$ cat config.mk
export PLATFORM = asap7
export DESIGN_NAME = ex_mem_stage
export DESIGN_NICKNAME = d
export VERILOG_FILES = /design/src/rtl/ex_mem_stage.sv
export SDC_FILE = /design/constraint.sdc
export NUM_CORES = 1
export LEC_CHECK = 0
export ABC_AREA = 0
export BUFFER_PORTS_ARGS = -buffer_cell BUFx3_ASAP7_75t_R
export CAP_MARGIN = 20
export CORE_UTILIZATION = 35
export CORNER = TC
export CTS_BUF_LIST = BUFx8_ASAP7_75t_R
export DETAILED_ROUTE_END_ITERATION = 6
export PLACE_DENSITY_LB_ADDON = 0.25
export SLEW_MARGIN = 10
export SYNTH_ARGS = -nofsm -noshare
export SYNTH_HDL_FRONTEND = slang
export SYNTH_SLANG_ARGS = --single-unit
$ cat constraint.sdc
# times in ps, capacitances in fF
create_clock -name clk -period 770 [get_ports clk]
set_input_delay 77 -clock clk [delete_from_list [all_inputs] [get_ports clk]]
set_output_delay 77 -clock clk [all_outputs]
set_load 2 [all_outputs]
$ cat src/rtl/ex_mem_stage.sv
// ex_mem_stage: EX->MEM pipeline register built as a 2-entry FIFO skid buffer.
// Holds up to two EX results so the EX stage can keep issuing for one cycle
// after MEM stalls. It also holds the committed N/Z/V flag register and
// optionally forwards the head result back to the ID stage.
// Optional feature macro: EX_MEM_FWD_EN. When it is defined, the head result is
// forwarded to matching ID source registers. When it is undefined, the
// forwarding outputs are tied to zero.

module ex_mem_stage (
  input  logic        clk,
  input  logic        rst_n,
  input  logic        ex_valid,
  output logic        ex_ready,
  input  logic [31:0] ex_out,
  input  logic [4:0]  ex_dst,
  input  logic [31:0] ex_store_data,
  input  logic [2:0]  ex_ctrl,
  input  logic        ex_set_flags,
  input  logic        ex_n,
  input  logic        ex_z,
  input  logic        ex_v,
  input  logic        flush,
  output logic        mem_valid,
  input  logic        mem_ready,
  output logic [31:0] mem_addr_res,
  output logic [4:0]  mem_dst,
  output logic [31:0] mem_store_data,
  output logic [2:0]  mem_ctrl,
  output logic        flag_n,
  output logic        flag_z,
  output logic        flag_v,
  input  logic [4:0]  src1,
  input  logic [4:0]  src2,
  output logic        fwd1_hit,
  output logic        fwd2_hit,
  output logic [31:0] fwd_data
);

  typedef enum logic [1:0] {
    EMPTY = 2'd0,
    ONE   = 2'd1,
    FULL  = 2'd2
  } occState_e;

  typedef struct packed {
    logic [31:0] res;
    logic [4:0]  dst;
    logic [31:0] storeData;
    logic [2:0]  ctrl;
  } entry_t;

  occState_e   state_q, state_d;
  entry_t      head_q, head_d;
  entry_t      tail_q, tail_d;
  logic        exReady_q, exReady_d;
  logic [2:0]  flags_q, flags_d;

  entry_t      incoming;
  logic        xferIn;
  logic        xferOut;

  assign incoming = {ex_out, ex_dst, ex_store_data, ex_ctrl};

  // A handshake only counts on the side whose ready/valid is genuinely high.
  assign xferIn    = ex_valid & exReady_q;
  assign mem_valid = (state_q != EMPTY);
  assign xferOut   = mem_valid & mem_ready;

  assign ex_ready       = exReady_q;
  assign mem_addr_res   = head_q.res;
  assign mem_dst        = head_q.dst;
  assign mem_store_data = head_q.storeData;
  assign mem_ctrl       = head_q.ctrl;
  assign flag_n         = flags_q[2];
  assign flag_z         = flags_q[1];
  assign flag_v         = flags_q[0];

  // Occupancy FSM and data movement. The head slot is always the oldest entry.
  // The tail slot is only meaningful in FULL. Flush wins over an incoming result.
  always_comb begin
    state_d   = state_q;
    head_d    = head_q;
    tail_d    = tail_q;
    exReady_d = exReady_q;
    if (flush) begin
      state_d   = EMPTY;
      exReady_d = 1'b1;
    end else begin
      case (state_q)
        EMPTY: begin
          if (xferIn) begin
            head_d  = incoming;
            state_d = ONE;
          end
        end
        ONE: begin
          if (xferIn && xferOut) begin
            head_d = incoming;
          end else if (xferIn) begin
            tail_d    = incoming;
            state_d   = FULL;
            exReady_d = 1'b0;
          end else if (xferOut) begin
            state_d = EMPTY;
          end
        end
        FULL: begin
          if (xferOut) begin
            head_d    = tail_q;
            state_d   = ONE;
            exReady_d = 1'b1;
          end
        end
        default: begin
          state_d   = EMPTY;
          exReady_d = 1'b1;
        end
      endcase
    end
  end

  // Flags commit only with an accepted result. A flushed result never commits.
  always_comb begin
    flags_d = flags_q;
    if (xferIn && ex_set_flags && !flush) begin
      flags_d = {ex_n, ex_z, ex_v};
    end
  end

  // Register all state. A synchronous reset drops both entries and clears the flags.
  always_ff @(posedge clk) begin
    if (!rst_n) begin
      state_q   <= EMPTY;
      head_q    <= '0;
      tail_q    <= '0;
      exReady_q <= 1'b1;
      flags_q   <= '0;
    end else begin
      state_q   <= state_d;
      head_q    <= head_d;
      tail_q    <= tail_d;
      exReady_q <= exReady_d;
      flags_q   <= flags_d;
    end
  end

`ifdef EX_MEM_FWD_EN
  logic headFwdable;

  // A head entry can forward only when it writes a real register with an ALU
  // result. A load's value is not known yet, and r0 is never forwarded.
  assign headFwdable = mem_valid && head_q.ctrl[2] && !head_q.ctrl[1] &&
                       (head_q.dst != 5'd0);
  assign fwd1_hit    = headFwdable && (head_q.dst == src1);
  assign fwd2_hit    = headFwdable && (head_q.dst == src2);
  assign fwd_data    = head_q.res;
`else
  logic unusedSrc;

  assign unusedSrc = ^{src1, src2};
  assign fwd1_hit  = 1'b0;
  assign fwd2_hit  = 1'b0;
  assign fwd_data  = 32'd0;
`endif

  // The registered ready must always agree with the occupancy state.
  readyMatchesState: assert property (@(posedge clk) disable iff (!rst_n)
    exReady_q == (state_q != FULL));

  // A stalled head entry must not change under MEM.
  headStableWhileStalled: assert property (@(posedge clk)
    (rst_n && !flush && mem_valid && !mem_ready) |=> $stable(head_q));

endmodule
==> impl_metrics.yaml, run 1 <==
status:
  run_status: "finished clean"
clock_network:
  ctsLongestPathBuffers: 2
  htree_levels: 4
  tritoncts_clock_tree: "built"
  post-cts-setup-buffer-count: 0
  cts_buffers: 17
  cts_root_buffer: "BUFx8"
  postCtsResizedCells: 0
  cts.hold.buffers_added: 0
  clk-insertion-delay-late_ps: 66
  clk_sinks: 150
  cts.reportedPaths.clkPinSlew_ps: 18
floorplan:
  top_level_i_o_count: 202
  core.rowCount: 66
  start_util_pct: 35.53
  floorplan.die.width_um: 20.06
  core_region_area_um2: 321.4
  die-area_um2: 402.5
  die_y_um: 20.06
critical_path:
  cpMaxStageDelayCell: "BUFx3"
  setup.worst_path.start_class: "flip-flop"
  crit_type: "flip-flop to flip-flop"
  timing.rr.end: "mem_store_data[30]$_SDFFE_PN0P_"
  timing.critical_path.to: "mem_store_data[30]$_SDFFE_PN0P_"
  timing.reg2reg.setup_slack_ps: 304
  worst-endpoint-required_ps: 821
  setup.worst_path.start: "state_q[0]$_SDFFE_PP0P_"
  critical_path.n_buffers_inverters: 3
  worstReg2RegStart: "state_q[0]$_SDFFE_PP0P_"
  timing.critical_path.slowest_cell_delay_ps: 99
  crit_family: "buffers and inverters"
  path_depth: 6
  data_arrival_time_of_the_critical_path_ps: 517
  reg2regPathDepth: 6
  crit_path_end_kind: "flip-flop"
  cp_cell_sequence: "BUFx3, INVx1, OR4x1, NAND2x2, BUFx6f, AO31x2"
  path_max_fanout: 79
cells_and_area:
  area.growth.synth_to_final_pct: 13.34
  post_route_cells_drive_above_1_share_pct: 35.44
  insertedDiodeCount: 0
  commonest_cells_after_routing_fill_and_taps_aside: "163 x BUFx3, 154 x INVx1, 149 x DFFHQNx1, 79 x NAND2x1"
  fin_nets: 1074
  most_common_cell_after_layout_fill_and_taps_aside: "BUFx3"
  total_of_fill_cells_in_the_finished_design: 1552
sta:
  setup_viol: 0
  fin_crit_sh_pct: 60.55
  clock-skew-final_ps: 4.955
  layout_min_cycle_time_ps: 466.2
  maxSlewHeadroom_pct: 31.03
  final-hold-violation-count: 0
  timing_worst_slew_pin_value_ps: 220.7
  fmax_ghz: 2.145
  timing_max_transition_violations_final: 0
  rsz_0062_raised_after_global_routing: "false"
  total_negative_slack_for_setup_checks_ps: 0
yosys:
  post_synth_top_flop: "DFFHQNx1"
  postSynthRegisterBits: 150
  synth-seq-area-share_pct: 38.30
  syn_inst: 885
  synth-warning-count: 1
  async_flop_share_pct: 0
  syn-mean-instance-area_um2: 0.1290
  synth.lib_cells_used.distinct: 21
  synthesis.area_um2: 114.2
placed_design:
  place_hpwl_um: 1471
  gp_congestion: 0.5240
  port_buffers: 157
job:
  maxCapViolations: 0
route:
  m3WireLength_um: 1143
  antenna_left: 0
  finalWirelength_um: 2497
  detailroute.wirelength.m4_um: 170
  route.top_layer_used: "M5"
  avgViaCountPerCell: 7.055
  wl_m2_um: 1030
  detailedRoute.firstPassIterationCount: 4
  first_iter_violations: 183
  dr_total_vias: 7958
  post-route-drc-count: 0
  avgRoutedWirePerCell_um: 2.214
global_route:
  globalRoute.totalOverflow: 0
  pin_count_of_the_biggest_net_entering_global_routing: 155
  first_pass_grt_wire_length_um: 3877
  grt_usage_pct: 7.564
  via_count_of_the_first_global_routing_pass: 7439
pwr:
  static_leakage_nw: 118.4
  power.share.combinational_pct: 13.8
  p_int_uw: 360.9
  total_power_uw: 497.8
  power_switching_uw: 136.7
  power-per-cell-area_nw_per_um2: 3846
  vdd_ir_drop_max_v: 0.001124
  power.share.switching_pct: 27.47
  seq_power_share_pct: 49.0
  power.share.clock_pct: 37.2
worst_hold_path:
  min_path_cells: 2
  worst_min_delay_path_class: "input pin to flip-flop"
[flip-flops by register name, indices dropped and copies added (netlist names)]
register	count
tail_q	72
mem_addr_res	32
mem_store_data	32
mem_dst	5
flags_q	3
mem_ctrl	3
state_q	2
ex_ready	1
[kinds of logic after synthesis]
group                  Yosys count  share of synthesized area (%)
buffers and inverters          275                          14.27
flip-flops                     150                          38.30
AND/OR/NAND/NOR                235                          19.06
AO/OA/AOI/OAI                  224                          28.33
other                            1                        0.03830
[cells in the mapped netlist (2+ instances only)]
library cell	instances	area share, %
INVx1	154	5.9
DFFHQNx1	150	38
BUFx2	98	6.3
NAND2x1	79	6.1
AND3x1	75	5.7
OA211x2	75	7.7
AO21x1	73	5.6
AND4x1	72	6.4
AO31x2	72	15
BUFx3	14	1.1
BUFx6f	5	0.64
BUFx4f	4	0.41
OA21x2	3	0.27
OR4x1	3	0.27
OR5x1	2	0.20
[metal layers]
| metal | global-route usage (%) | vias to the layer above |
|---|---|---|
| M7 | 0 | - |
| M6 | 0 | 0 |
| M5 | 3.512 | 0 |
| M4 | 2.511 | 147 |
| M3 | 14.15 | 427 |
| M2 | 17.00 | 4228 |
| M1 | - | 3156 |
[final cells by class]
cell class                      count  area [um2]  share of cell area (%)
Tie cell                           34       1.487                   1.149
Clock buffer                       18       3.149                   2.433
Inverter                          154       6.751                   5.215
Tap cell                          132       3.849                   2.974
Timing Repair Buffer              167       14.87                   11.49
Multi-Input combinational cell    459       54.12                   41.81
Clock inverter                     14       1.458                   1.126
Sequential cell                   150       43.75                   33.80
[worst min path at each step]
| stage | start | to | slack [ps] |
|---|---|---|---|
| floorplan | state_q[1]$_SDFFE_PP0P_ | ex_ready$_SDFFE_PP1P_ | 78 |
| global placement | mem_addr_res[17]$_SDFFE_PN0P_ | mem_addr_res[17]$_SDFFE_PN0P_ | 73 |
| detailed placement | mem_addr_res[30]$_SDFFE_PN0P_ | mem_addr_res[30]$_SDFFE_PN0P_ | 72 |
| CTS | ex_z | flags_q[1]$_SDFFE_PN0P_ | 36 |
| global route | ex_n | flags_q[2]$_SDFFE_PN0P_ | 35 |
| finish | ex_n | flags_q[2]$_SDFFE_PN0P_ | 41 |
[power groups by stage]
stage / Sequential, mW / Clock, mW / Combinational, mW
3_3_place_gp: 0.252 / 0 / 0.0687
5_1_grt: 0.244 / 0.197 / 0.0720
2_1_floorplan: 0.252 / 0 / 0.0503
3_5_place_dp: 0.252 / 0 / 0.0688
4_1_cts: 0.244 / 0.190 / 0.0690
6_report: 0.244 / 0.185 / 0.0685
[per-stage QoR]
| step | setup WS, ps | utilization (%) | std cells | hold slack, ps | area (um2) |
|---|---|---|---|---|---|
| after floorplan | 496.5 | - | 918 | 78.12 | 115.6 |
| after global placement | 302.1 | 38.84 | 1096 | 72.54 | 124.8 |
| after detailed placement | 299.8 | 38.84 | 1096 | 71.91 | 124.8 |
| after CTS | 302.0 | 40.27 | 1128 | 36.32 | 129.4 |
| after global routing | 278.7 | 40.27 | 1128 | 35.42 | 129.4 |
| final | 303.8 | 40.27 | 1128 | 40.93 | 129.4 |
No activity file was read; power rests on OpenSTA's default activity.
==> inputs of run 2 (changes only) <==
==> constraint.sdc (replaced) <==
# times in ps, capacitances in fF
create_clock -name clk -period 420 [get_ports clk]
set_input_delay 42 -clock clk [delete_from_list [all_inputs] [get_ports clk]]
set_output_delay 42 -clock clk [all_outputs]
set_load 2 [all_outputs]
==> impl_metrics.yaml, run 2 (synthesis results as in run 1) <==
floorplan:
  core.rowCount: 66
  die-area_um2: 402.5
  core_region_area_um2: 321.4
  top_level_i_o_count: 202
  start_util_pct: 35.53
  die_y_um: 20.06
  floorplan.die.width_um: 20.06
worst_hold_path:
  min_path_cells: 2
  worst_min_delay_path_class: "input pin to flip-flop"
route:
  finalWirelength_um: 2538
  m3WireLength_um: 1197
  avgViaCountPerCell: 7.057
  detailedRoute.firstPassIterationCount: 3
  wl_m2_um: 1035
  detailroute.wirelength.m4_um: 170
  antenna_left: 0
  first_iter_violations: 167
  post-route-drc-count: 0
  route.top_layer_used: "M5"
  avgRoutedWirePerCell_um: 2.232
  dr_total_vias: 8024
critical_path:
  timing.critical_path.slowest_cell_delay_ps: 73
  worst-endpoint-required_ps: 472
  setup.worst_path.start_class: "flip-flop"
  reg2regPathDepth: 5
  path_max_fanout: 72
  crit_path_end_kind: "flip-flop"
  data_arrival_time_of_the_critical_path_ps: 368
  timing.reg2reg.setup_slack_ps: 104
  cpMaxStageDelayCell: "DFFHQNx2"
  crit_type: "flip-flop to flip-flop"
  cp_cell_sequence: "OR2x2, OR5x1, BUFx10, NAND2x1, OA211x2"
cells_and_area:
  top_reg_by_flops: "tail_q"
  insertedDiodeCount: 0
  post-route-cell-area_um2: 130.6
  commonest_cells_after_routing_fill_and_taps_aside: "165 x BUFx3, 154 x INVx1, 149 x DFFHQNx1, 79 x NAND2x1"
  layout.core_utilization_pct: 40.64
  area.growth.synth_to_final_pct: 14.38
  fin_nets: 1083
  layoutNonFillerInstCount: 1137
  most_common_cell_after_layout_fill_and_taps_aside: "BUFx3"
  post_route_cells_drive_above_1_share_pct: 36.02
  largest_reg_flops: 72
sta:
  final-hold-violation-count: 0
  layout_min_cycle_time_ps: 315.8
  timing_worst_slew_pin_value_ps: 150.5
  clock-skew-final_ps: 5.882
  maxSlewHeadroom_pct: 52.96
  fmax_ghz: 3.166
  timing_max_transition_violations_final: 0
  total_negative_slack_for_setup_checks_ps: 0
  setup_viol: 0
  fin_crit_sh_pct: 75.20
  rsz_0062_raised_after_global_routing: "false"
pwr:
  power-per-cell-area_nw_per_um2: 7008
  static_leakage_nw: 120.8
  vdd_ir_drop_max_v: 0.002361
clock_network:
  cts_root_buffer: "BUFx8"
  cts.reportedPaths.clkPinSlew_ps: 21
  postCtsResizedCells: 0
  ctsLongestPathBuffers: 2
  post-cts-setup-buffer-count: 0
  clk_sinks: 150
  tritoncts_clock_tree: "built"
  cts_buffers: 17
  clk-insertion-delay-late_ps: 67
  htree_levels: 4
placed_design:
  gp_congestion: 0.5127
  place_area_um2: 125.9
  place_hpwl_um: 1543
  port_buffers: 157
  number_of_placed_cells_counting_well_taps: 1104
global_route:
  grt_usage_pct: 7.681
  globalRoute.totalOverflow: 0
  via_count_of_the_first_global_routing_pass: 7482
  first_pass_grt_wire_length_um: 3925
  pin_count_of_the_biggest_net_entering_global_routing: 73
job:
  maxCapViolations: 0
status:
  run_status: "finished clean"
[run 2: repair_timing]
action,4_1_cts,5_1_grt
hold endpoints to repair,0,1
hold buffers,0,1
endpoints found under the setup margin,0,0
[run 2: final timing paths]
check	startpoint	to
worst max register to register	state_q[0]$_SDFFE_PP0P_	tail_q[22]$_SDFFE_PN0P_
worst min register to register	mem_addr_res[17]$_SDFFE_PN0P_	mem_addr_res[17]$_SDFFE_PN0P_
worst min-delay path	ex_n	flags_q[2]$_SDFFE_PN0P_
worst max-delay path	state_q[0]$_SDFFE_PP0P_	tail_q[22]$_SDFFE_PN0P_
[run 2: power breakdown]
part | internal, mW | leakage (nW) | switching (mW)
clock network | 0.162 | 5.77 | 0.179
logic | 0.0594 | 81.9 | 0.0681
registers | 0.442 | 33.2 | 0.00527
[run 2: final cells by class]
| class | instances | area, um2 |
|---|---|---|
| clock buffers | 18 | 3.149 |
| clock inverters | 14 | 1.458 |
| fillers | 1577 | 190.8 |
| inverters | 154 | 6.751 |
| multi-input cells | 459 | 54.12 |
| flip-flops and latches | 150 | 43.75 |
| well taps | 132 | 3.849 |
| tie cells | 34 | 1.487 |
| repair buffers | 176 | 16.05 |
[run 2: critical path: cells and delay by family, from the launching register on]
kind                   cells  cell delay (ps)
DFF                        1               72
and+or+nand+nor            3              117
buffers and inverters      1               39
AOI/OAI and AO/OA          1               31
[run 2: layer usage]
layer  vias to the layer above  GRT usage (%)
M2                        4284          17.03
M1                        3174              -
M5                           0          3.221
M6                           0              0
M4                         142          2.530
M7                           -              0
M3                         424          14.83
[run 2: metrics by stage]
stage / power (mW) / worst slack (ps) / hold WS [ps]
after floorplan: 0.5540 / 146.5 / 52.80
after global placement: 0.5905 / 119.0 / 72.48
after detailed placement: 0.5906 / 117.2 / 71.71
after CTS: 0.9239 / 116.5 / 1.030
after global routing: 0.9411 / 100.2 / 0.3012
final: 0.9153 / 104.2 / 4.525
==> inputs of run 3 (changes only) <==
==> constraint.sdc (replaced) <==
# times in ps, capacitances in fF
create_clock -name clk -period 330 [get_ports clk]
set_input_delay 33 -clock clk [delete_from_list [all_inputs] [get_ports clk]]
set_output_delay 33 -clock clk [all_outputs]
set_load 2 [all_outputs]
==> impl_metrics.yaml, run 3 (synthesis results as in run 1) <==
status:
  run_status: "finished clean"
pwr:
  power.share.clock_pct: 36.1
  seq_power_share_pct: 48.5
  vdd_ir_drop_max_v: 0.002533
  p_int_uw: 862.1
  power.share.switching_pct: 26.55
  power-per-cell-area_nw_per_um2: 8539
  power.share.combinational_pct: 15.4
  power_switching_uw: 311.8
  static_leakage_nw: 129.4
route:
  post-route-drc-count: 0
  avgRoutedWirePerCell_um: 2.073
  detailedRoute.firstPassIterationCount: 3
  first_iter_violations: 139
  avgViaCountPerCell: 6.800
  finalWirelength_um: 2529
  antenna_left: 0
  dr_total_vias: 8296
critical_path:
  setup.worst_path.start_class: "flip-flop"
  timing.critical_path.slowest_cell_delay_ps: 71
  cp_cell_sequence: "OR2x2, OR5x1, BUFx3, BUFx6f, NAND2x1, OA211x2"
  crit_path_end_kind: "flip-flop"
  path_max_fanout: 42
  data_arrival_time_of_the_critical_path_ps: 368
  crit_family: "simple AND/OR/NAND/NOR gates"
  crit_type: "flip-flop to flip-flop"
  cpMaxStageDelayCell: "OR5x1"
  worst-endpoint-required_ps: 380
  critical_path.n_buffers_inverters: 2
sta:
  timing_max_transition_violations_final: 0
  final_critical_path_setup_slack_ps: 11.81
  fin_crit_sh_pct: 96.42
  final-hold-violation-count: 0
  total_negative_slack_for_setup_checks_ps: 0
  timing_worst_slew_pin_value_ps: 137.3
  maxSlewHeadroom_pct: 57.10
  clock-skew-final_ps: 4.836
  setup_viol: 0
  fmax_ghz: 3.143
  rsz_0062_raised_after_global_routing: "false"
  layout_min_cycle_time_ps: 318.2
placed_design:
  port_buffers: 157
  place_hpwl_um: 1580
  dp_worst_setup_slack_ps: 23.62
  gp_congestion: 0.5227
  place_area_um2: 126.8
cells_and_area:
  area.growth.synth_to_final_pct: 20.39
  post_route_cells_drive_above_1_share_pct: 41.36
  insertedDiodeCount: 0
  top_reg_by_flops: "tail_q"
  post-route-cell-area_um2: 137.5
  most_common_cell_after_layout_fill_and_taps_aside: "BUFx3"
  total_of_fill_cells_in_the_finished_design: 1551
  fin_nets: 1166
  largest_reg_flops: 72
  commonest_cells_after_routing_fill_and_taps_aside: "170 x BUFx3, 154 x INVx1, 149 x DFFHQNx1, 76 x BUFx2"
global_route:
  grt_usage_pct: 7.624
  via_count_of_the_first_global_routing_pass: 7821
  globalRoute.totalOverflow: 0
  first_pass_grt_wire_length_um: 3933
  pin_count_of_the_biggest_net_entering_global_routing: 103
floorplan:
  floorplan.die.width_um: 20.06
  start_util_pct: 35.53
  top_level_i_o_count: 202
  die_y_um: 20.06
  die-area_um2: 402.5
  core_region_area_um2: 321.4
  core.rowCount: 66
clock_network:
  htree_levels: 4
  tritoncts_clock_tree: "built"
  cts_root_buffer: "BUFx8"
  cts_buffers: 17
  cts.reportedPaths.clkPinSlew_ps: 18
  clk-insertion-delay-late_ps: 64
  ctsLongestPathBuffers: 2
  clk_sinks: 150
job:
  maxCapViolations: 0
worst_hold_path:
  worst_min_delay_path_class: "input pin to flip-flop"
[run 3: cell count changes in the layout (fill, tap and decap cells not counted), sizes merged]
cell / before / now
CKINVDC: 1 / 0
BUF: 194 / 278
[run 3: final timing paths]
check                                                    from                            end  slack [ps]  cells past startpoint
worst min register to register  mem_addr_res[17]$_SDFFE_PN0P_  mem_addr_res[17]$_SDFFE_PN0P_          73                      3
worst max register to register        state_q[0]$_SDFFE_PP0P_        tail_q[51]$_SDFFE_PN0P_          12                      6
worst max-delay path                  state_q[0]$_SDFFE_PP0P_        tail_q[51]$_SDFFE_PN0P_          12                      6
worst min-delay path                                    flush          ex_ready$_SDFFE_PP1P_          10                      4
[run 3: repair_timing]
item                                    in CTS  in global routing
endpoints found under the setup margin       0                 22
hold buffers                                76                  0
endpoints found under the hold margin       76                  0
gates resized for setup                      0                  5
setup buffers                                0                  2
[run 3: per-stage QoR]
step / hold WS [ps] / util (%) / total power, mW / cells
floorplan: 43.80 / - / 0.7051 / 918
finish: 10.16 / 42.78 / 1.174 / 1220
global route: 6.807 / 42.78 / 1.208 / 1220
CTS: 6.610 / 42.53 / 1.184 / 1217
detailed placement: 66.60 / 39.47 / 0.7538 / 1109
global placement: 66.08 / 39.47 / 0.7539 / 1109
[run 3: power groups by stage]
stage | sequential [mW] | clock, mW | combinational (mW)
floorplan | 0.588 | 0 | 0.117
global placement | 0.589 | 0 | 0.165
detailed placement | 0.589 | 0 | 0.165
CTS | 0.570 | 0.432 | 0.181
global route | 0.569 | 0.448 | 0.190
finish | 0.570 | 0.424 | 0.181
[run 3: metal layers]
layer  global-route usage (%)  wire length [um]  vias up
M3                      14.96              1198      379
M5                      3.010               130        0
M2                      17.06              1047     4441
M1                          -                 -     3340
M4                      2.203               153      136
M6                          0                 0        0
M7                          0                 0        -
[run 3: worst min-delay path, stage by stage]
cell and delay, ps:
BUFx3 17, INVx1 8, AND2x2 21, NAND2x1 9
[run 3: layout make-up]
class	instances	area, um2	area share [%]
flip-flops and latches	150	43.75	31.82
multi-input cells	459	54.41	39.58
clock inverters	13	0.9914	0.7211
well taps	132	3.849	2.800
tie cells	34	1.487	1.082
inverters	154	6.751	4.910
clock buffers	19	3.324	2.418
repair buffers	259	22.92	16.67
